`src/rtl/host_if_pkg.sv`:
```
// Shared definitions for the FT245 host interface and its Wishbone master
// stage: command codes, response status words, ID bytes and the bridge
// state encoding.
package host_if_pkg;

  localparam logic [3:0]  CMD_PING  = 4'd0;
  localparam logic [3:0]  CMD_WRITE = 4'd1;
  localparam logic [3:0]  CMD_READ  = 4'd2;

  localparam logic [31:0] STATUS_PING    = 32'hFFFF_FFFF;
  localparam logic [31:0] STATUS_WRITE   = 32'hFFFF_FFFE;
  localparam logic [31:0] STATUS_READ    = 32'hFFFF_FFFD;
  localparam logic [31:0] STATUS_TIMEOUT = 32'hFFFF_FFF0;

  localparam logic [7:0]  ID_BYTE0 = 8'hCD;
  localparam logic [7:0]  ID_BYTE1 = 8'hDC;

  typedef enum logic [2:0] {
    ST_IDLE,
    ST_WB_CYC,
    ST_WAIT_WR,
    ST_RESP,
    ST_HOLD
  } bridge_state_e;

  // Extra words after the first for a read request; a count of 0 means 1 word.
  function automatic logic [27:0] read_extra(input logic [27:0] count);
    return (count == 28'd0) ? 28'd0 : count - 28'd1;
  endfunction

endpackage

```
`src/rtl/wb_single_cycle.sv`:
```
// One classic Wishbone single cycle at a time: owns cyc/stb/we/sel, reports
// ack as done (with the read data alongside) and, when WB_BRIDGE_TIMEOUT_EN
// is defined, abandons a cycle that sees no ack within TIMEOUT_CYCLES clocks.
module wb_single_cycle
  import host_if_pkg::*;
#(
  parameter int TIMEOUT_CYCLES = 1024
) (
  input  logic        clk,
  input  logic        rst,
  input  logic        start_i,
  input  logic        we_i,
  output logic        done_o,
  output logic        timeout_o,
  output logic [31:0] rdata_o,
  input  logic [31:0] wbm_dat_i,
  output logic        wbm_we_o,
  output logic [3:0]  wbm_sel_o,
  output logic        wbm_stb_o,
  output logic        wbm_cyc_o,
  input  logic        wbm_ack_i
);

  logic       cyc_q;
  logic       we_q;
  logic [3:0] sel_q;

  assign done_o    = cyc_q & wbm_ack_i;
  assign rdata_o   = wbm_dat_i;
  assign wbm_cyc_o = cyc_q;
  assign wbm_stb_o = cyc_q;
  assign wbm_we_o  = we_q;
  assign wbm_sel_o = sel_q;

`ifdef WB_BRIDGE_TIMEOUT_EN
  localparam int CNT_W = $clog2(TIMEOUT_CYCLES + 1);
  logic [CNT_W-1:0] wait_cnt_q;

  // An ack in the final allowed cycle still wins over the timeout.
  assign timeout_o = cyc_q & ~wbm_ack_i & (wait_cnt_q == CNT_W'(TIMEOUT_CYCLES - 1));

  // Count clocks spent in the current cycle without an ack.
  always_ff @(posedge clk) begin
    if (rst || start_i || !cyc_q || wbm_ack_i) begin
      wait_cnt_q <= '0;
    end else begin
      wait_cnt_q <= wait_cnt_q + CNT_W'(1);
    end
  end
`else
  logic unused_timeout_cfg;
  assign unused_timeout_cfg = (TIMEOUT_CYCLES == 0);
  assign timeout_o = 1'b0;
`endif

  // Raise cyc/stb on start; drop them on the edge that sees ack (or timeout).
  always_ff @(posedge clk) begin
    if (rst) begin
      cyc_q <= 1'b0;
      we_q  <= 1'b0;
      sel_q <= 4'h0;
    end else if (start_i) begin
      cyc_q <= 1'b1;
      we_q  <= we_i;
      sel_q <= 4'hF;
    end else if (done_o || timeout_o) begin
      cyc_q <= 1'b0;
      we_q  <= 1'b0;
      sel_q <= 4'h0;
    end
  end

endmodule

```
`src/rtl/wb_host_master_bridge.sv`:
```
// Wishbone master stage behind the FT245 host interface. Executes ping,
// write-burst and read-burst requests one Wishbone single cycle at a time and
// hands each response word to the host output handler. Optional ack timeout:
// define WB_BRIDGE_TIMEOUT_EN.
module wb_host_master_bridge
  import host_if_pkg::*;
#(
  parameter int ADDR_WIDTH     = 32,
  parameter int TIMEOUT_CYCLES = 1024
) (
  input  logic                  clk,
  input  logic                  rst,
  output logic                  master_ready,
  input  logic                  ih_ready,
  input  logic [31:0]           in_command,
  input  logic [31:0]           in_address,
  input  logic [27:0]           in_data_count,
  input  logic [31:0]           in_data,
  input  logic                  oh_ready,
  output logic                  oh_en,
  output logic [31:0]           out_status,
  output logic [31:0]           out_address,
  output logic [27:0]           out_data_count,
  output logic [31:0]           out_data,
  output logic [ADDR_WIDTH-1:0] wbm_adr_o,
  output logic [31:0]           wbm_dat_o,
  input  logic [31:0]           wbm_dat_i,
  output logic                  wbm_we_o,
  output logic [3:0]            wbm_sel_o,
  output logic                  wbm_stb_o,
  output logic                  wbm_cyc_o,
  input  logic                  wbm_ack_i
);

  bridge_state_e state_q;
  logic [3:0]    cmd_q;
  logic [31:0]   addr_q;
  logic [27:0]   remaining_q;
  logic [31:0]   wdat_q;
  logic          hold_arm_q;
  logic          oh_en_q;
  logic [31:0]   status_q;
  logic [31:0]   out_addr_q;
  logic [27:0]   out_cnt_q;
  logic [31:0]   out_data_q;

  logic [3:0]  cmd_in;
  logic        start_idle, start_wr, start_rd, start, start_we;
  logic        wb_done, wb_timeout;
  logic [31:0] wb_rdata;
  logic        unused_cmd_hi;

  assign cmd_in        = in_command[3:0];
  assign unused_cmd_hi = ^in_command[31:4];

  // A Wishbone cycle is launched from IDLE (new write/read), from WAIT_WR
  // (next write word) or from HOLD (next read word once the host is free).
  assign start_idle = (state_q == ST_IDLE) & ih_ready &
                      ((cmd_in == CMD_WRITE) | (cmd_in == CMD_READ));
  assign start_wr   = (state_q == ST_WAIT_WR) & ih_ready;
  assign start_rd   = (state_q == ST_HOLD) & hold_arm_q & oh_ready &
                      (cmd_q == CMD_READ) & (remaining_q != 28'd0);
  assign start      = start_idle | start_wr | start_rd;
  assign start_we   = start_idle ? (cmd_in == CMD_WRITE) : start_wr;

  assign master_ready   = (state_q == ST_IDLE) || (state_q == ST_WAIT_WR);
  assign oh_en          = oh_en_q;
  assign out_status     = status_q;
  assign out_address    = out_addr_q;
  assign out_data_count = out_cnt_q;
  assign out_data       = out_data_q;
  assign wbm_adr_o      = addr_q[ADDR_WIDTH-1:0];
  assign wbm_dat_o      = wdat_q;

  wb_single_cycle #(
    .TIMEOUT_CYCLES(TIMEOUT_CYCLES)
  ) u_wb (
    .clk       (clk),
    .rst       (rst),
    .start_i   (start),
    .we_i      (start_we),
    .done_o    (wb_done),
    .timeout_o (wb_timeout),
    .rdata_o   (wb_rdata),
    .wbm_dat_i (wbm_dat_i),
    .wbm_we_o  (wbm_we_o),
    .wbm_sel_o (wbm_sel_o),
    .wbm_stb_o (wbm_stb_o),
    .wbm_cyc_o (wbm_cyc_o),
    .wbm_ack_i (wbm_ack_i)
  );

  // Request sequencing and the registered response word.
  always_ff @(posedge clk) begin
    if (rst) begin
      state_q     <= ST_IDLE;
      cmd_q       <= 4'd0;
      addr_q      <= 32'd0;
      remaining_q <= 28'd0;
      wdat_q      <= 32'd0;
      hold_arm_q  <= 1'b0;
      oh_en_q     <= 1'b0;
      status_q    <= 32'd0;
      out_addr_q  <= 32'd0;
      out_cnt_q   <= 28'd0;
      out_data_q  <= 32'd0;
    end else begin
      oh_en_q <= 1'b0;
      case (state_q)
        ST_IDLE: begin
          if (ih_ready) begin
            case (cmd_in)
              CMD_PING: begin
                cmd_q      <= cmd_in;
                addr_q     <= in_address;
                out_addr_q <= in_address;
                status_q   <= STATUS_PING;
                out_cnt_q  <= 28'd0;
                state_q    <= ST_RESP;
              end
              CMD_WRITE: begin
                cmd_q       <= cmd_in;
                addr_q      <= in_address;
                out_addr_q  <= in_address;
                wdat_q      <= in_data;
                remaining_q <= in_data_count;
                out_cnt_q   <= 28'd0;
                state_q     <= ST_WB_CYC;
              end
              CMD_READ: begin
                cmd_q       <= cmd_in;
                addr_q      <= in_address;
                out_addr_q  <= in_address;
                remaining_q <= read_extra(in_data_count);
                out_cnt_q   <= read_extra(in_data_count);
                state_q     <= ST_WB_CYC;
              end
              default: ;
            endcase
          end
        end
        ST_WB_CYC: begin
          if (wb_timeout) begin
            // Abandon the rest of the burst; report the failure once.
            status_q    <= STATUS_TIMEOUT;
            out_cnt_q   <= 28'd0;
            remaining_q <= 28'd0;
            state_q     <= ST_RESP;
          end else if (wb_done) begin
            if (cmd_q == CMD_READ) begin
              out_data_q <= wb_rdata;
              status_q   <= STATUS_READ;
              state_q    <= ST_RESP;
            end else if (remaining_q == 28'd0) begin
              status_q <= STATUS_WRITE;
              state_q  <= ST_RESP;
            end else begin
              remaining_q <= remaining_q - 28'd1;
              addr_q      <= addr_q + 32'd1;
              state_q     <= ST_WAIT_WR;
            end
          end
        end
        ST_WAIT_WR: begin
          if (ih_ready) begin
            wdat_q  <= in_data;
            state_q <= ST_WB_CYC;
          end
        end
        ST_RESP: begin
          hold_arm_q <= 1'b0;
          if (oh_ready) begin
            oh_en_q <= 1'b1;
            state_q <= ST_HOLD;
          end
        end
        ST_HOLD: begin
          // The first HOLD cycle gives the host time to drop oh_ready; out_*
          // stay frozen until it comes back high.
          if (!hold_arm_q) begin
            hold_arm_q <= 1'b1;
          end else if (oh_ready) begin
            hold_arm_q <= 1'b0;
            if (start_rd) begin
              remaining_q <= remaining_q - 28'd1;
              addr_q      <= addr_q + 32'd1;
              state_q     <= ST_WB_CYC;
            end else begin
              state_q <= ST_IDLE;
            end
          end
        end
        default: state_q <= ST_IDLE;
      endcase
    end
  end

endmodule

```
`config.mk`:
```
export PLATFORM = asap7
export DESIGN_NAME = wb_host_master_bridge
export DESIGN_NICKNAME = d
export VERILOG_FILES = /design/src/rtl/host_if_pkg.sv /design/src/rtl/wb_single_cycle.sv /design/src/rtl/wb_host_master_bridge.sv
export SDC_FILE = /design/constraint.sdc
export NUM_CORES = 1
export LEC_CHECK = 0
export BUFFER_PORTS_ARGS = -buffer_cell BUFx4_ASAP7_75t_R
export CELL_PAD_IN_SITES_DETAIL_PLACEMENT = 0
export CELL_PAD_IN_SITES_GLOBAL_PLACEMENT = 1
export CORE_UTILIZATION = 32
export CORNER = TC
export CTS_CLUSTER_DIAMETER = 25
export DETAILED_ROUTE_END_ITERATION = 10
export GPL_ROUTABILITY_DRIVEN = 0
export HOLD_SLACK_MARGIN = 3.0
export PLACE_DENSITY = 0.66
export SYNTH_ARGS = -nofsm -noshare
export SYNTH_HDL_FRONTEND = slang
export SYNTH_HIERARCHICAL = 1
export SYNTH_MINIMUM_KEEP_SIZE = 0
export SYNTH_SLANG_ARGS = --single-unit
```
`constraint.sdc`:
```
# times in ps, capacitances in fF
create_clock -name clk -period 460 [get_ports clk]
set_clock_uncertainty 20 [all_clocks]
set_input_delay 69 -clock clk [delete_from_list [all_inputs] [get_ports clk]]
set_output_delay 69 -clock clk [all_outputs]
set_load 5 [all_outputs]
```
`asap7_excerpts/config.mk`:
```
# Excerpt of asap7/config.mk
# The design's config.mk overrides what is set with ?=.
export DONT_USE_CELLS          = *x1p*_ASAP7* *xp*_ASAP7*
export DONT_USE_CELLS          += SDF* ICG*
export PLACE_DENSITY ?= 0.60
export MIN_ROUTING_LAYER       ?= M2
export MIN_CLK_ROUTING_LAYER   ?= M4
export MAX_ROUTING_LAYER       ?= M7
```
`asap7_excerpts/tech.lef`:
```
# Excerpt of asap7/lef/asap7_tech_1x_201209.lef
LAYER M2
  TYPE ROUTING ;
  DIRECTION HORIZONTAL ;
  WIDTH 0.018 ;
  PITCH 0.045 0.036 ;
END M2
LAYER M3
  TYPE ROUTING ;
  DIRECTION VERTICAL ;
  PITCH 0.036 ;
  WIDTH 0.018 ;
END M3
LAYER M4
  TYPE ROUTING ;
  DIRECTION HORIZONTAL ;
  PITCH 0.048 ;
  WIDTH 0.024 ;
END M4
LAYER M5
  TYPE ROUTING ;
  DIRECTION VERTICAL ;
  PITCH 0.048 ;
  WIDTH 0.024 ;
END M5
LAYER M6
  TYPE ROUTING ;
  DIRECTION HORIZONTAL ;
  PITCH 0.064 ;
  WIDTH 0.032 ;
END M6
LAYER M7
  TYPE ROUTING ;
  DIRECTION VERTICAL ;
  PITCH 0.064 ;
  WIDTH 0.032 ;
  TYPE ROUTING ;
  DIRECTION VERTICAL ;
END M7
# Excerpt of asap7/lef/asap7sc7p5t_28_R_1x_220121a.lef
SITE asap7sc7p5t
  CLASS CORE ;
  SIZE 0.054 BY 0.270 ;
END asap7sc7p5t
```
`asap7_excerpts/setRC.tcl`:
```
# Excerpt of asap7/setRC.tcl
# kohm/um and fF/um, for estimates until the routed wires are extracted.
set_layer_rc -layer M2 -resistance 4.62311E-02 -capacitance 1.84542E-01
set_layer_rc -layer M3 -resistance 3.63251E-02 -capacitance 1.53955E-01
set_layer_rc -layer M4 -resistance 2.03083E-02 -capacitance 1.89434E-01
set_layer_rc -layer M5 -resistance 1.93005E-02 -capacitance 1.71593E-01
set_layer_rc -layer M6 -resistance 1.18619E-02 -capacitance 1.76146E-01
set_layer_rc -layer M7 -resistance 1.25311E-02 -capacitance 1.47030E-01
set_wire_rc -signal -resistance 3.23151E-02 -capacitance 1.73323E-01
set_wire_rc -clock -resistance 5.13971E-02 -capacitance 1.44549E-01
```
`asap7_excerpts/cells.lib`:
```
/* Excerpt of the cell library that the flow read, with its values unchanged. Cells: for some kinds
   of gate, the type with the most total area after synthesis (run 1). It also covers part of the
   worst setup path after layout (run 1). Some of that path's arcs have their delay table, in full.
   Where several tables fit an arc's edges, the slowest sets its delay; tables that set no delay on
   this path are left out. All files have the units and conditions of the first. Other cells,
   attributes and tables are omitted. */
/* asap7/lib/NLDM/asap7sc7p5t_AO_RVT_TT_nldm_211120.lib.gz */
library (asap7sc7p5t_AO_RVT_TT_nldm_211120) {
  delay_model : table_lookup;
  capacitive_load_unit (1,ff);
  leakage_power_unit : "1pW";
  time_unit : "1ps";
  voltage_unit : "1V";
  input_threshold_pct_fall : 50;
  input_threshold_pct_rise : 50;
  nom_temperature : 25;
  nom_voltage : 0.7;
  output_threshold_pct_fall : 50;
  output_threshold_pct_rise : 50;
  slew_lower_threshold_pct_fall : 10;
  slew_lower_threshold_pct_rise : 10;
  slew_upper_threshold_pct_fall : 90;
  slew_upper_threshold_pct_rise : 90;
  operating_conditions (PVT_0P7V_25C) {
    process : 1;
    temperature : 25;
    voltage : 0.7;
  }
  lu_table_template (delay_template_7x7_x1) {
    variable_1 : input_net_transition;
    variable_2 : total_output_net_capacitance;
  }
  cell (AO21x1_ASAP7_75t_R) {
    area : 0.08748;
    leakage_power () {
      value : 121.333;
    }
    pin (Y) {
      direction : output;
      function : "(A1 * A2) + (B)";
    }
    pin (A1) {
      direction : input;
      capacitance : 0.556025;
    }
    pin (A2) {
      direction : input;
      capacitance : 0.57002;
    }
    pin (B) {
      direction : input;
      capacitance : 0.570737;
    }
  }
  cell (AOI211x1_ASAP7_75t_R) {
    area : 0.17496;
    pin (Y) {
      direction : output;
      function : "(!A1 * !B * !C) + (!A2 * !B * !C)";
      timing () {
        related_pin : "B";
        timing_sense : negative_unate;
        timing_type : combinational;
        when : "(!A1 * A2 * !C)";
        cell_rise (delay_template_7x7_x1) {
          index_1 ("5, 10, 20, 40, 80, 160, 320");
          index_2 ("0.72, 1.44, 2.88, 5.76, 11.52, 23.04, 46.08");
          values ( \
            "12.9564, 17.1978, 25.5818, 42.2558, 75.5367, 142.042, 275.055", \
            "14.2052, 18.4741, 26.8964, 43.6016, 76.8859, 143.404, 276.43", \
            "16.6929, 21.0094, 29.4314, 46.1178, 79.5266, 145.912, 278.906", \
            "20.1938, 25.3675, 34.4912, 51.2719, 84.687, 151.073, 284.113", \
            "25.2156, 31.6487, 42.6199, 61.351, 94.9702, 160.942, 294.46", \
            "31.5902, 40.0494, 54.1154, 77.2343, 114.653, 182.498, 314.935", \
            "39.9903, 51.1003, 69.4549, 99.2544, 145.014, 222.371, 355.777" \
          );
        }
      }
    }
    pin (A1) {
      direction : input;
      capacitance : 0.821352;
    }
    pin (A2) {
      direction : input;
      capacitance : 0.905058;
    }
    pin (B) {
      direction : input;
      capacitance : 0.880672;
    }
    pin (C) {
      direction : input;
      capacitance : 0.96419;
    }
  }
}
/* asap7/lib/NLDM/asap7sc7p5t_INVBUF_RVT_TT_nldm_220122.lib.gz */
library (asap7sc7p5t_INVBUF_RVT_TT_nldm_211120) {
  cell (BUFx2_ASAP7_75t_R) {
    area : 0.0729;
    leakage_power () {
      value : 136.426;
    }
    pin (Y) {
      direction : output;
      function : "A";
    }
    pin (A) {
      direction : input;
      capacitance : 0.534279;
    }
  }
  cell (INVx1_ASAP7_75t_R) {
    area : 0.04374;
    leakage_power () {
      value : 51.1588;
    }
    pin (Y) {
      direction : output;
      function : "!A";
    }
    pin (A) {
      direction : input;
      capacitance : 0.619928;
    }
  }
}
/* asap7/lib/NLDM/asap7sc7p5t_OA_RVT_TT_nldm_211120.lib.gz */
library (asap7sc7p5t_OA_RVT_TT_nldm_211120) {
  cell (OA211x2_ASAP7_75t_R) {
    area : 0.11664;
    leakage_power () {
      value : 158.446;
    }
    pin (Y) {
      direction : output;
      function : "(A1 * B * C) + (A2 * B * C)";
    }
    pin (A1) {
      direction : input;
      capacitance : 0.488092;
    }
    pin (A2) {
      direction : input;
      capacitance : 0.516908;
    }
    pin (B) {
      direction : input;
      capacitance : 0.393812;
    }
    pin (C) {
      direction : input;
      capacitance : 0.404454;
    }
  }
}
/* asap7/lib/NLDM/asap7sc7p5t_SEQ_RVT_TT_nldm_220123.lib */
library (asap7sc7p5t_SEQ_RVT_TT_nldm_220123) {
  lu_table_template (delay_template_7x7) {
    variable_1 : input_net_transition;
    variable_2 : total_output_net_capacitance;
  }
  cell (DFFHQNx1_ASAP7_75t_R) {
    area : 0.2916;
    leakage_power () {
      value : 229.737;
    }
    pin (QN) {
      direction : output;
      function : "IQN";
      timing () {
        related_pin : "CLK";
        timing_sense : non_unate;
        timing_type : rising_edge;
        cell_fall (delay_template_7x7) {
          index_1 ("5, 10, 20, 40, 80, 160, 320");
          index_2 ("0.72, 1.44, 2.88, 5.76, 11.52, 23.04, 46.08");
          values ( \
            "45.3965, 50.6291, 58.9449, 71.3712, 92.0028, 130.155, 205.035", \
            "47.1353, 52.3665, 60.6831, 73.1098, 93.7363, 131.906, 206.78", \
            "50.4067, 55.6394, 63.9543, 76.3841, 97.0178, 135.181, 210.049", \
            "56.0443, 61.2689, 69.5821, 82.014, 102.663, 140.816, 215.688", \
            "63.7522, 69.0054, 77.3232, 89.7627, 110.403, 148.556, 223.446", \
            "74.2208, 79.4393, 87.7537, 100.194, 120.85, 159.017, 233.905", \
            "88.24, 93.4425, 101.744, 114.199, 134.848, 173.039, 247.907" \
          );
        }
      }
    }
    pin (CLK) {
      direction : input;
      capacitance : 0.474736;
    }
    pin (D) {
      direction : input;
      capacitance : 0.558822;
    }
    ff (IQN,IQNN) {
      clocked_on : "CLK";
      next_state : "!D";
    }
  }
}
/* asap7/lib/NLDM/asap7sc7p5t_SIMPLE_RVT_TT_nldm_211120.lib.gz */
library (asap7sc7p5t_SIMPLE_RVT_TT_nldm_211120) {
  lu_table_template (delay_template_7x7_x1) {
    variable_1 : input_net_transition;
    variable_2 : total_output_net_capacitance;
  }
  cell (OR5x1_ASAP7_75t_R) {
    area : 0.11664;
    pin (Y) {
      direction : output;
      function : "(A) + (B) + (C) + (D) + (E)";
      timing () {
        related_pin : "D";
        timing_sense : positive_unate;
        timing_type : combinational;
        cell_fall (delay_template_7x7_x1) {
          index_1 ("5, 10, 20, 40, 80, 160, 320");
          index_2 ("0.72, 1.44, 2.88, 5.76, 11.52, 23.04, 46.08");
          values ( \
            "44.6908, 49.2115, 56.4954, 68.3549, 88.8618, 127.063, 201.907", \
            "45.8259, 50.3696, 57.6235, 69.4994, 90.048, 128.197, 203.048", \
            "47.8468, 52.3726, 59.6515, 71.5095, 92.0576, 130.219, 205.047", \
            "51.3961, 55.9351, 63.1926, 75.0521, 95.6129, 133.757, 208.621", \
            "56.8545, 61.5112, 68.937, 80.9289, 101.544, 139.736, 214.59", \
            "64.6444, 69.4907, 77.1637, 89.4684, 110.467, 149.096, 224.027", \
            "76.0607, 81.3462, 89.5397, 102.439, 123.923, 162.694, 238.036" \
          );
        }
      }
    }
    pin (A) {
      direction : input;
      capacitance : 0.516661;
    }
    pin (B) {
      direction : input;
      capacitance : 0.469667;
    }
    pin (C) {
      direction : input;
      capacitance : 0.468006;
    }
    pin (D) {
      direction : input;
      capacitance : 0.468636;
    }
    pin (E) {
      direction : input;
      capacitance : 0.505944;
    }
  }
}
```
After elaboration in Yosys (flattened, before gate mapping)
Index checks and enable logic that the tools add are counted.

word-level totals
  register bits after elaboration = 231
  input port bits = 161
  output and inout port bits = 197
  logic and storage cells = 126

operators by class
  $add $sub $neg = 3
  equal/unequal tests = 22
  mux-type cells = 51
  bitwise logic cells = 12
  reductions and logical operators = 24

operators by type and width
  cell                     count
  $mux W32                 16
  $mux W28                 8
  $pmux W32 S2             2
  $pmux W28 S2             2
  $pmux W32 S3             1
  $pmux W28 S3             1
  $logic_not A28 Y1        2
  $sub A28 B1 Y28 const B  2
  $add A32 B1 Y32 const B  1
  $reduce_bool A28 Y1      1
  $ne A2 B2 Y1 const B     10
  $mux W3                  6
  $reduce_and A9 Y1        2
  $pmux W3 S5              1
  $mux W1                  10
  $reduce_bool A2 Y1       5
  $reduce_and A3 Y1        3
  $and A1 B1 Y1            8
  $eq A4 B2 Y1 const B     2
  $mux W4                  2
  $reduce_and A7 Y1        1
  $eq A3 B2 Y1 const B     2
  $ne A3 B3 Y1 const B     2
  $pmux W3 S2              1
  other kinds (16)         21

Logic depth before layout (Yosys ltp)
Gate-level depths: netlist (run 1).

  depth in word-level cells = 9
  mapped depth = 11
  depth with buffers taken out = 8

Cells and area by module
Netlist (run 1), hierarchy kept.

modules (own cells, without submodules)
  module                 times used  cells an instance  area each (µm²)  sequential area each (µm²)
  wb_host_master_bridge  1           1322               159.374          57.445
  wb_single_cycle        1           52                 4.214            0.583

Least setup slack after synthesis (run 1)
Ideal clock, no wire load.

  kind = reg2reg
  start = reg addr_q[1], in the netlist wbm_adr_o[1]
  end = reg addr_q[22], in the netlist wbm_adr_o[22]
  library setup time = 21.5 ps
  data arrival time = 369.8 ps
  data required time = 418.5 ps
  slack = 48.7 ps
  cell stages (with the launch flop) = 10
  buffers on the path = 2
  period minus slack after synthesis = 411.3 ps
  path through = DFFHQNx1 -> OR3x2 -> OR5x1 -> BUFx3 -> OR5x1 -> BUFx6f -> OR3x1 -> OR4x1 -> AO21x1 -> AOI21x1

on the way
  word-level cells in the longest chain between the ends = 5
  elaborated cells between the ends (all ways) = 8
  those cells by class = add/sub (1); mux (7)

ends and longest elaborated chain
  item                                RTL line                                                    RTL
  start: declaration                  wb_host_master_bridge.sv:37                                 logic [31:0] addr_q;
  start signal: assignment            wb_host_master_bridge.sv:115                                addr_q <= in_address;
  start signal: assignment            wb_host_master_bridge.sv:123                                addr_q <= in_address;
  start signal: assignment            wb_host_master_bridge.sv:132                                addr_q <= in_address;
  $add A32 B1 Y32 *                   wb_host_master_bridge.sv:159, wb_host_master_bridge.sv:186
  $mux W32, on equally long branches  wb_host_master_bridge.sv:184, wb_host_master_bridge.sv:154
  $mux W32, on equally long branches  wb_host_master_bridge.sv:182, wb_host_master_bridge.sv:150
  $mux W32, on equally long branches  wb_host_master_bridge.sv:180, wb_host_master_bridge.sv:149
  $pmux W32 S3 *                      wb_host_master_bridge.sv:109                                case (state_q)

Every way passes the cells marked *; elsewhere a longest branch is shown, timed or not. The select of a mux whose other input is x is not followed.
A chain may end at the register's enable or synchronous reset.

Final worst setup path (run 1)
  start = reg addr_q[1], in the netlist wbm_adr_o[1]
  end = reg addr_q[28], in the netlist wbm_adr_o[28]

Same word-level chain as after synthesis.

The excerpt's cells in the synthesized netlist (run 1)
cells by type
  library cell      count  total area (µm²)
  DFFHQNx1          199    58.028
  OA211x2           124    14.463
  AO21x1            142    12.422
  BUFx2             150    10.935
  INVx1             202    8.835
  AOI211x1          8      1.400
  OR5x1             7      0.816
  other types (31)  542    56.687
  total             1374   163.588

Worst setup path after layout (run 1), arc by arc
Loads are pin plus wire capacitance. Wire resistance can move a delay away from a plain table lookup.

start of the path
  kind = reg2reg
  clock arrival at the launching flip-flop = 83.5 ps

arc by arc
  library cell  pins       transitions   wire delay to the input (ps)  slew at the input (ps)  fanout  load capacitance (fF)  arc delay (ps)
  DFFHQNx1      CLK -> QN  rise -> fall  0.0                           16.3                    5       3.66                   66.0
  OR3x2         B -> Y     fall -> fall  0.2                           41.0                    6       4.57                   50.6
  OR5x1         C -> Y     fall -> fall  0.8                           26.9                    2       1.43                   51.9
  OR5x1         D -> Y     fall -> fall  0.2                           21.8                    11      9.78                   84.4
  OR5x1         D -> Y     fall -> fall  3.4                           83.6                    2       2.32                   66.3
  XNOR2x1       B -> Y     fall -> fall  0.2                           29.3                    1       0.70                   25.3
  OA211x2       A2 -> Y    fall -> fall  0.1                           15.1                    1       1.04                   33.2
  AOI211x1      B -> Y     fall -> rise  0.1                           14.9                    1       0.69                   15.2

end of the path
  data arrival time = 481.5 ps
  data required time = 500.9 ps
  slack = 19.4 ps

==> impl_metrics.yaml, run 1 <==
route:
  viasPerCell: 7.34
  drt_wl_total_mm: 4.54
  vias: 13800
  drtIter0Drc: 248
  ant_nets: 0
  drc: 0
  routedWlPerCell_um: 2.42
  first_pass_iters: 6
cts:
  root_buffer: "BUFx8"
  insertion_delay_ps: 85
  ctsHoldBuffers: 89
  tritoncts: "built"
  cts_resized: 0
  cts_buffers: 17
  postCtsSetupRepairBufs: 0
  htreeDepth: 4
  clk_path_buf_depth: 2
  clock_sinks: 199
  path_clk_slew_ps: 16
timing:
  fmax_mhz: 2270
  rsz0062_at_grt: "false"
  hold_viol: 0
  tightest_slew_ps: 202
  fin_worst_hold_slack_ps: 9.15
  fin_tns_setup_ps: 0
  finalWorstPathRequiredPeriod_ps: 441
  finalMaxSlewViolations: 0
  fin_crit_sh_pct: 95.8
  max_slew_margin_pct: 36.9
  setup_viol: 0
place:
  io_buffers: 329
  dp_hpwl_mm: 3.33
power:
  vdd_drop_max_uv: 4160
  p_int_uw: 1480
  p_sw_uw: 959
  p_comb_share_pct: 48.5
  swShare_pct: 39.3
  seqPwrFrac_pct: 30.3
  leakagePower_uw: 0.217
  p_per_area_nw_per_um2: 11700
  clockPowerShare_pct: 21.2
critical_path:
  startpoint_type: "flip-flop"
  crit_required_ps: 501
  end_kind: "flip-flop"
  cp_max_fo: 11
  cp.arrival_ps: 481
  critPathKind: "flip-flop to flip-flop"
finish:
  layout_commonest_cell: "BUFx4"
  final_nets: 1859
  drive_gt1_share_pct: 44.6
  mostFrequentLayoutCells: "BUFx4 (329), INVx1 (201), DFFHQNx1 (199)"
  antenna-diode-count: 0
  area_growth_pct: 27.9
die:
  core-area_um2: 506
  die_w_um: 24.6
  die_h_um: 24.6
  die_area_um2: 606
  fp-row-count: 83
  num_io_pins: 358
  initial_core_util_pct: 32.3
hold_path:
  hold_class: "primary input to flip-flop"
flow_run:
  maxCapViolCount: 0
grt:
  grt.total_usage_pct: 9.00
  grt_pass1_vias: 12600
  grt_max_degree: 62
  grt_pass1_wl_mm: 6.96
  overflow: 0
synth:
  syn-num-nets: 1535
  netlist_area_um2: 164
  netlist_instances: 1374
  yosys_warnings: 33
  synthArstFlopShare_pct: 0
  ys.flop_type: "DFFHQNx1"
  ys_seq_area_share_pct: 35.5
  synth_cell_types: 38
  synth-seq-cells: 199
  postSynthAreaPerCell_um2: 0.119
outcome:
  status: "complete, no violations"
==> logic make-up after synthesis <==
kind of cell	count (synthesis)	share of synthesized area [%]
AO/OA/AOI/OAI	444	30.1
buffers and inverters	366	12.9
flip-flops	199	35.5
AND/OR/NAND/NOR	342	19.3
XOR/XNOR	22	2.17
other	1	0.0267
==> final timing paths <==
| kind | end | startpoint | slack (ps) | cells after the start |
|---|---|---|---|---|
| max reg2reg | wbm_adr_o[28] | wbm_adr_o[1] | 19 | 7 |
| min | wbm_adr_o[19] | in_address[19] | 9 | 3 |
| max | wbm_adr_o[28] | wbm_adr_o[1] | 19 | 7 |
| min reg2reg | out_status[30] | out_status[30] | 34 | 1 |
==> power by group through the flow <==
stage	clock network [µW]	logic, µW	registers (µW)
after floorplan	0	920	747
after global placement	0	1170	757
after detailed placement	0	1170	757
after CTS	528	1190	740
after global routing	544	1240	745
final	518	1180	740
==> synthesized netlist by cell type (8+ instances only) <==
master | n | area, µm²
DFFHQNx1 | 199 | 58.0
NAND2x1 | 71 | 6.21
XOR2x2 | 10 | 1.60
OA21x2 | 34 | 3.47
OR4x1 | 23 | 2.35
AOI21x1 | 26 | 3.03
NOR2x1 | 50 | 4.37
BUFx3 | 12 | 1.05
OAI22x1 | 17 | 2.48
AND3x1 | 36 | 3.15
OA211x2 | 124 | 14.5
AND2x2 | 51 | 4.46
BUFx2 | 150 | 10.9
AND4x1 | 16 | 1.63
OR2x2 | 27 | 2.36
AO21x1 | 142 | 12.4
AO32x1 | 36 | 4.20
AOI211x1 | 8 | 1.40
XNOR2x2 | 10 | 1.60
OAI21x1 | 29 | 3.38
INVx1 | 202 | 8.84
OR3x1 | 45 | 3.94
==> stage by stage <==
stage	power [µW]	utilization (%)	cells	instance area (µm²)	setup WS [ps]
after CTS	2460	41.2	1869	209	21.7
after detailed placement	1930	38.4	1748	194	32.6
after global routing	2530	41.4	1877	209	8.14
after floorplan	1670	-	1374	164	48.7
final	2440	41.4	1877	209	19.4
after global placement	1930	38.4	1748	194	33.2
==> critical path, cell delays in order (launching register included) <==
cell and delay [ps]:
DFFHQNx1 66, OR3x2 51, OR5x1 52, OR5x1 84, OR5x1 66, XNOR2x1 25
OA211x2 33, AOI211x1 15
==> state kept, by name, indices dropped and copies added (netlist names), 4 cells and up <==
register	cells
cmd_q	4
out_address	32
out_data_count	28
out_data	32
remaining_q	28
wbm_adr_o	32
out_status	4
wbm_dat_o	32
==> final cells by class <==
class | instances | area [µm²]
Fill cell | 2506 | 297
Multi-Input combinational cell | 808 | 84.5
Sequential cell | 199 | 58.0
Timing Repair Buffer | 468 | 44.8
Inverter | 203 | 8.94
Clock buffer | 18 | 5.51
Tap cell | 166 | 4.84
Clock inverter | 14 | 2.46
Tie cell | 1 | 0.0437
==> metal layers <==
metal	up-vias	track usage, %	wire length, µm
M7	-	0	0
M4	212	3.32	403
M1	5330	-	-
M6	0	0	0
M5	0	2.82	189
M3	788	16.9	2070
M2	7454	21.2	1880
(Power assumes the default switching activity.)
==> run 2: changes to the inputs <==
==> constraint.sdc (replaced) <==
# times in ps, capacitances in fF
create_clock -name clk -period 475 [get_ports clk]
set_clock_uncertainty 20 [all_clocks]
set_input_delay 71.25 -clock clk [delete_from_list [all_inputs] [get_ports clk]]
set_output_delay 71.25 -clock clk [all_outputs]
set_load 5 [all_outputs]
==> run 2 against run 1 <==
  * Non-clock buffer count decreased by 10
  * Die area unchanged
  * Cell count down 0.53%
  * Utilization down 0.14 points
  * Critical path type unchanged
  * Largest cell class unchanged
==> impl_metrics.yaml, run 2 (same netlist as run 1, synthesis figures left out) <==
timing:
  hold_viol: 0
  max_slew_margin_pct: 33.2
  tightest_slew_ps: 214
  setup_viol: 0
  fmax_mhz: 2230
  fin_crit_sh_pct: 94.6
  fin_tns_setup_ps: 0
  finalMaxSlewViolations: 0
  rsz0062_at_grt: "false"
  finalWorstPathRequiredPeriod_ps: 449
cts:
  path_clk_slew_ps: 19
  clock_sinks: 199
  htreeDepth: 4
  tritoncts: "built"
  root_buffer: "BUFx8"
  clk_path_buf_depth: 2
  cts_buffers: 17
  insertion_delay_ps: 85
  cts_resized: 0
die:
  die_w_um: 24.6
  initial_core_util_pct: 32.3
  core-area_um2: 506
  num_io_pins: 358
  die_area_um2: 606
  die_h_um: 24.6
  fp-row-count: 83
place:
  dp_hpwl_mm: 3.32
  io_buffers: 329
finish:
  mostFrequentLayoutCells: "BUFx4 (329), INVx1 (201), DFFHQNx1 (199)"
  final_nets: 1849
  antenna-diode-count: 0
  area_growth_pct: 27.4
  post-route-util_pct: 41.2
  layout_commonest_cell: "BUFx4"
  drive_gt1_share_pct: 44.3
power:
  p_sw_uw: 932
  swShare_pct: 39.2
  vdd_drop_max_uv: 3860
  p_per_area_nw_per_um2: 11400
  seqPwrFrac_pct: 30.2
  p_comb_share_pct: 48.0
  leakagePower_uw: 0.216
  p_int_uw: 1440
  clockPowerShare_pct: 21.8
route:
  first_pass_iters: 4
  ant_nets: 0
  drtIter0Drc: 261
  vias: 13700
  drt_wl_total_mm: 4.56
  drc: 0
  viasPerCell: 7.32
  routedWlPerCell_um: 2.44
critical_path:
  max_stage_delay_ps: 77
  cp_slowest_cell: "DFFHQNx1"
  cp_max_fo: 21
  r2r-end: "wbm_adr_o[0]"
  cp.arrival_ps: 502
  startpoint: "remaining_q[13]"
  critPathKind: "flip-flop to flip-flop"
  path_cells: "AND5x1 > AND4x1 > AND5x2 > OAI21x1 > AND2x2 > BUFx3 > OA21x2 > OA211x2"
  reg2reg_slack_ps: 26
  crit_required_ps: 528
  r2r_start: "remaining_q[13]"
  r2r.worst_path.cells: 8
  startpoint_type: "flip-flop"
  end_kind: "flip-flop"
grt:
  grt_pass1_wl_mm: 6.91
  grt.total_usage_pct: 9.01
  grt_pass1_vias: 12600
  grt_max_degree: 60
  overflow: 0
hold_path:
  whs_path_depth: 2
  hold_end: "out_address[2]"
  holdCritStartpoint: "in_address[2]"
  hold_class: "primary input to flip-flop"
flow_run:
  maxCapViolCount: 0
outcome:
  status: "complete, no violations"
==> run 2: changes by cell type in the layout (fill, tap and decap cells not counted), sizes merged <==
cell  delta
INV      -1
BUF      -9
==> run 2: how the worst max path moves through the flow <==
stage	end	slack [ps]	cells past startpoint
floorplan	wbm_adr_o[22]	64	9
global placement	remaining_q[14]	30	8
detailed placement	remaining_q[14]	30	8
CTS	wbm_adr_o[0]	30	8
global route	wbm_adr_o[0]	14	8
finish	wbm_adr_o[0]	26	8
==> run 2: timing repair <==
| item | in CTS | in global routing |
|---|---|---|
| hold buffers | 70 | 19 |
| setup endpoints to repair | 0 | 0 |
| setup buffers | 0 | 0 |
| endpoints found under the hold margin | 74 | 19 |
==> run 2: cell type report <==
type                    instances  area [µm²]
fillers                      2582         297
flip-flops and latches        199        58.0
clock inverters                13        2.39
clock buffers                  19        5.86
tie cells                       1      0.0437
multi-input cells             808        84.5
repair buffers                458        43.9
well taps                     166        4.84
inverters                     203        8.94
==> run 2: metal layers <==
| layer | routed length, µm | part of all wire, % | vias to the layer above | track usage (%) |
|---|---|---|---|---|
| M1 | - | - | 5310 | - |
| M2 | 1910 | 42 | 7381 | 21.3 |
| M3 | 2060 | 45 | 769 | 16.8 |
| M4 | 395 | 8.7 | 215 | 3.31 |
| M5 | 184 | 4.0 | 0 | 2.77 |
| M6 | 0 | 0 | 0 | 0 |
| M7 | 0 | 0 | - | 0 |
==> run 2: power groups by stage <==
stage / logic [µW] / clock network, µW / registers (µW)
finish: 1140 / 519 / 718
global route: 1190 / 544 / 723
CTS: 1140 / 528 / 718
detailed placement: 1130 / 0 / 735
global placement: 1130 / 0 / 734
floorplan: 891 / 0 / 724
==> run 2: worst max-delay path, delay by kind of cell (launching register included) <==
| kind | cells | cell delay, ps |
|---|---|---|
| buffers and inverters | 1 | 46 |
| AO/OA/AOI/OAI | 3 | 78 |
| flip-flops | 1 | 77 |
| AND/OR/NAND/NOR | 4 | 202 |
==> run 2: stage by stage <==
stage               worst slack [ps]  power (µW)  hold WS, ps  std cells  cell area, µm²
floorplan                       63.7        1610         32.4       1374             164
global placement                30.4        1860         34.8       1746             194
detailed placement              30.1        1860         34.6       1746             194
CTS                             30.4        2390         3.07       1848             207
global route                    13.7        2450         3.14       1867             208
finish                          25.6        2380         8.27       1867             208
==> run 3: changes to the inputs <==
--- a/config.mk
+++ b/config.mk
@@ -13,8 +13,9 @@
 export CTS_CLUSTER_DIAMETER = 25
 export DETAILED_ROUTE_END_ITERATION = 10
 export GPL_ROUTABILITY_DRIVEN = 0
-export HOLD_SLACK_MARGIN = 3.0
+export HOLD_SLACK_MARGIN = 10.0
 export PLACE_DENSITY = 0.66
+export SETUP_SLACK_MARGIN = 50.0
 export SYNTH_ARGS = -nofsm -noshare
 export SYNTH_HDL_FRONTEND = slang
 export SYNTH_HIERARCHICAL = 1
==> run 3 against run 2 <==
  * Final area is 1.1% higher
  * Clock-buffer cell count stayed put
  * Critical path depth down 1
  * Routed wire length grew 1.2%
  * Cell count increased by 1.2%
  * Maximum frequency rose by 7.6%
  * First-iteration DRC count increased by 4.2%
  * Hold slack improved by 10 ps
  * Utilization is 0.46 points higher
  * Via count grew 1.6%
  * Combinational power barely moved
  * Non-clock buffer count is 21 higher
  * Critical endpoint is now wbm_adr_o[29]
  * Largest cell class unchanged
==> impl_metrics.yaml, run 3 (same netlist as run 1, synthesis figures left out) <==
timing:
  rsz0062_at_grt: "false"
  finalWorstPathRequiredPeriod_ps: 418
  tightest_slew_ps: 220
  max_slew_margin_pct: 31.3
  finalMaxSlewViolations: 0
  final.setup.worst_slack_ps: 57.1
  hold_viol: 0
  fin_crit_sh_pct: 88.0
  fin_tns_setup_ps: 0
  fmax_mhz: 2390
  setup_viol: 0
power:
  clockPowerShare_pct: 21.7
  p_comb_share_pct: 48.5
  p_int_uw: 1460
  vdd_drop_max_uv: 3880
  seqPwrFrac_pct: 29.9
  p_per_area_nw_per_um2: 11400
  leakagePower_uw: 0.219
  swShare_pct: 39.1
  p_sw_uw: 940
route:
  m2Wirelength_mm: 1.95
  wl_m3_mm: 2.09
  routedWlPerCell_um: 2.44
  viasPerCell: 7.35
  drt_wl_total_mm: 4.61
  ant_nets: 0
  dr_wl_m4_um: 382
  vias: 13900
  first_pass_iters: 4
  drc: 0
  drtIter0Drc: 272
flow_run:
  maxCapViolCount: 0
grt:
  grt_max_degree: 60
  grt_pass1_vias: 12800
  grt_pass1_wl_mm: 7.02
  overflow: 0
  grt.total_usage_pct: 9.13
die:
  die_h_um: 24.6
  die_area_um2: 606
  num_io_pins: 358
  fp-row-count: 83
  core-area_um2: 506
  die_w_um: 24.6
  initial_core_util_pct: 32.3
critical_path:
  critPathKind: "flip-flop to flip-flop"
  startpoint_type: "flip-flop"
  crit_required_ps: 515
  end_kind: "flip-flop"
  cp.arrival_ps: 458
  r2r.worst_path.cells: 7
  cp_max_fo: 6
place:
  place_ws_ps: 30.1
  place_area_um2: 194
  io_buffers: 329
  dp_hpwl_mm: 3.32
  dp.cells: 1746
cts:
  htreeDepth: 4
  cts_buffers: 17
  clk_path_buf_depth: 2
  insertion_delay_ps: 83
  tritoncts: "built"
  path_clk_slew_ps: 17
  root_buffer: "BUFx8"
  clock_sinks: 199
finish:
  final_area_um2: 211
  instances_no_fill: 1889
  antenna-diode-count: 0
  mostFrequentLayoutCells: "BUFx4 (329), INVx1 (201), DFFHQNx1 (198)"
  layout_commonest_cell: "BUFx4"
  seqCellArea_um2: 58.0
  multiInputGateArea_um2: 85.0
  fillCellCount: 2587
  drive_gt1_share_pct: 45.3
  final_nets: 1871
  area_growth_pct: 28.8
outcome:
  status: "complete, no violations"
hold_path:
  whs_path_depth: 4
  hold_class: "primary input to flip-flop"
==> run 3: repair_timing <==
action	CTS	global route
pin swaps	1	3
endpoints found under the setup margin	23	34
setup buffers	3	6
gates cloned	1	0
hold buffers	101	0
gates resized for setup	5	7
endpoints found under the hold margin	106	0
==> run 3: worst max-delay path: stages (launching register included) <==
cell,delay [ps]
DFFHQNx1,58
OR3x2,49
OR5x1,58
OR5x2,71
OR5x1,60
OA21x2,29
OA211x2,31
AOI211x1,15
==> run 3: cell type report <==
class	count	area share, %
multi-input cells	809	40.3
flip-flops and latches	199	27.5
repair buffers	479	21.7
inverters	203	4.24
clock buffers	19	2.78
well taps	166	2.30
clock inverters	13	1.13
tie cells	1	0.0208
==> run 3: power groups by stage <==
stage               logic, µW  registers, µW  clock network [µW]
detailed placement       1130            735                   0
floorplan                 891            724                   0
finish                   1160            717                 520
global placement         1130            734                   0
CTS                      1150            718                 528
global route             1210            722                 544
==> run 3: routing by layer <==
metal	vias to the layer above	track usage [%]	part of all wire, %
M6	0	0	0
M2	7508	21.7	42
M3	814	17.1	45
M5	2	2.80	4.0
M7	-	0	0
M1	5358	-	-
M4	209	3.20	8.3
==> run 3: path summary, 6_finish.rpt <==
| check | from | end | slack (ps) |
|---|---|---|---|
| min | in_data_count[25] | remaining_q[25] | 18 |
| max reg2reg | wbm_adr_o[2] | wbm_adr_o[29] | 57 |
| max | wbm_adr_o[2] | wbm_adr_o[29] | 57 |
| min reg2reg | out_status[30] | out_status[30] | 34 |
==> run 3: through the flow <==
step,power [µW],hold slack [ps],utilization [%]
final,2400,18.4,41.7
after floorplan,1610,32.4,-
after global placement,1860,34.8,38.3
after CTS,2400,13.1,41.5
after detailed placement,1860,34.6,38.3
after global routing,2480,13.7,41.7
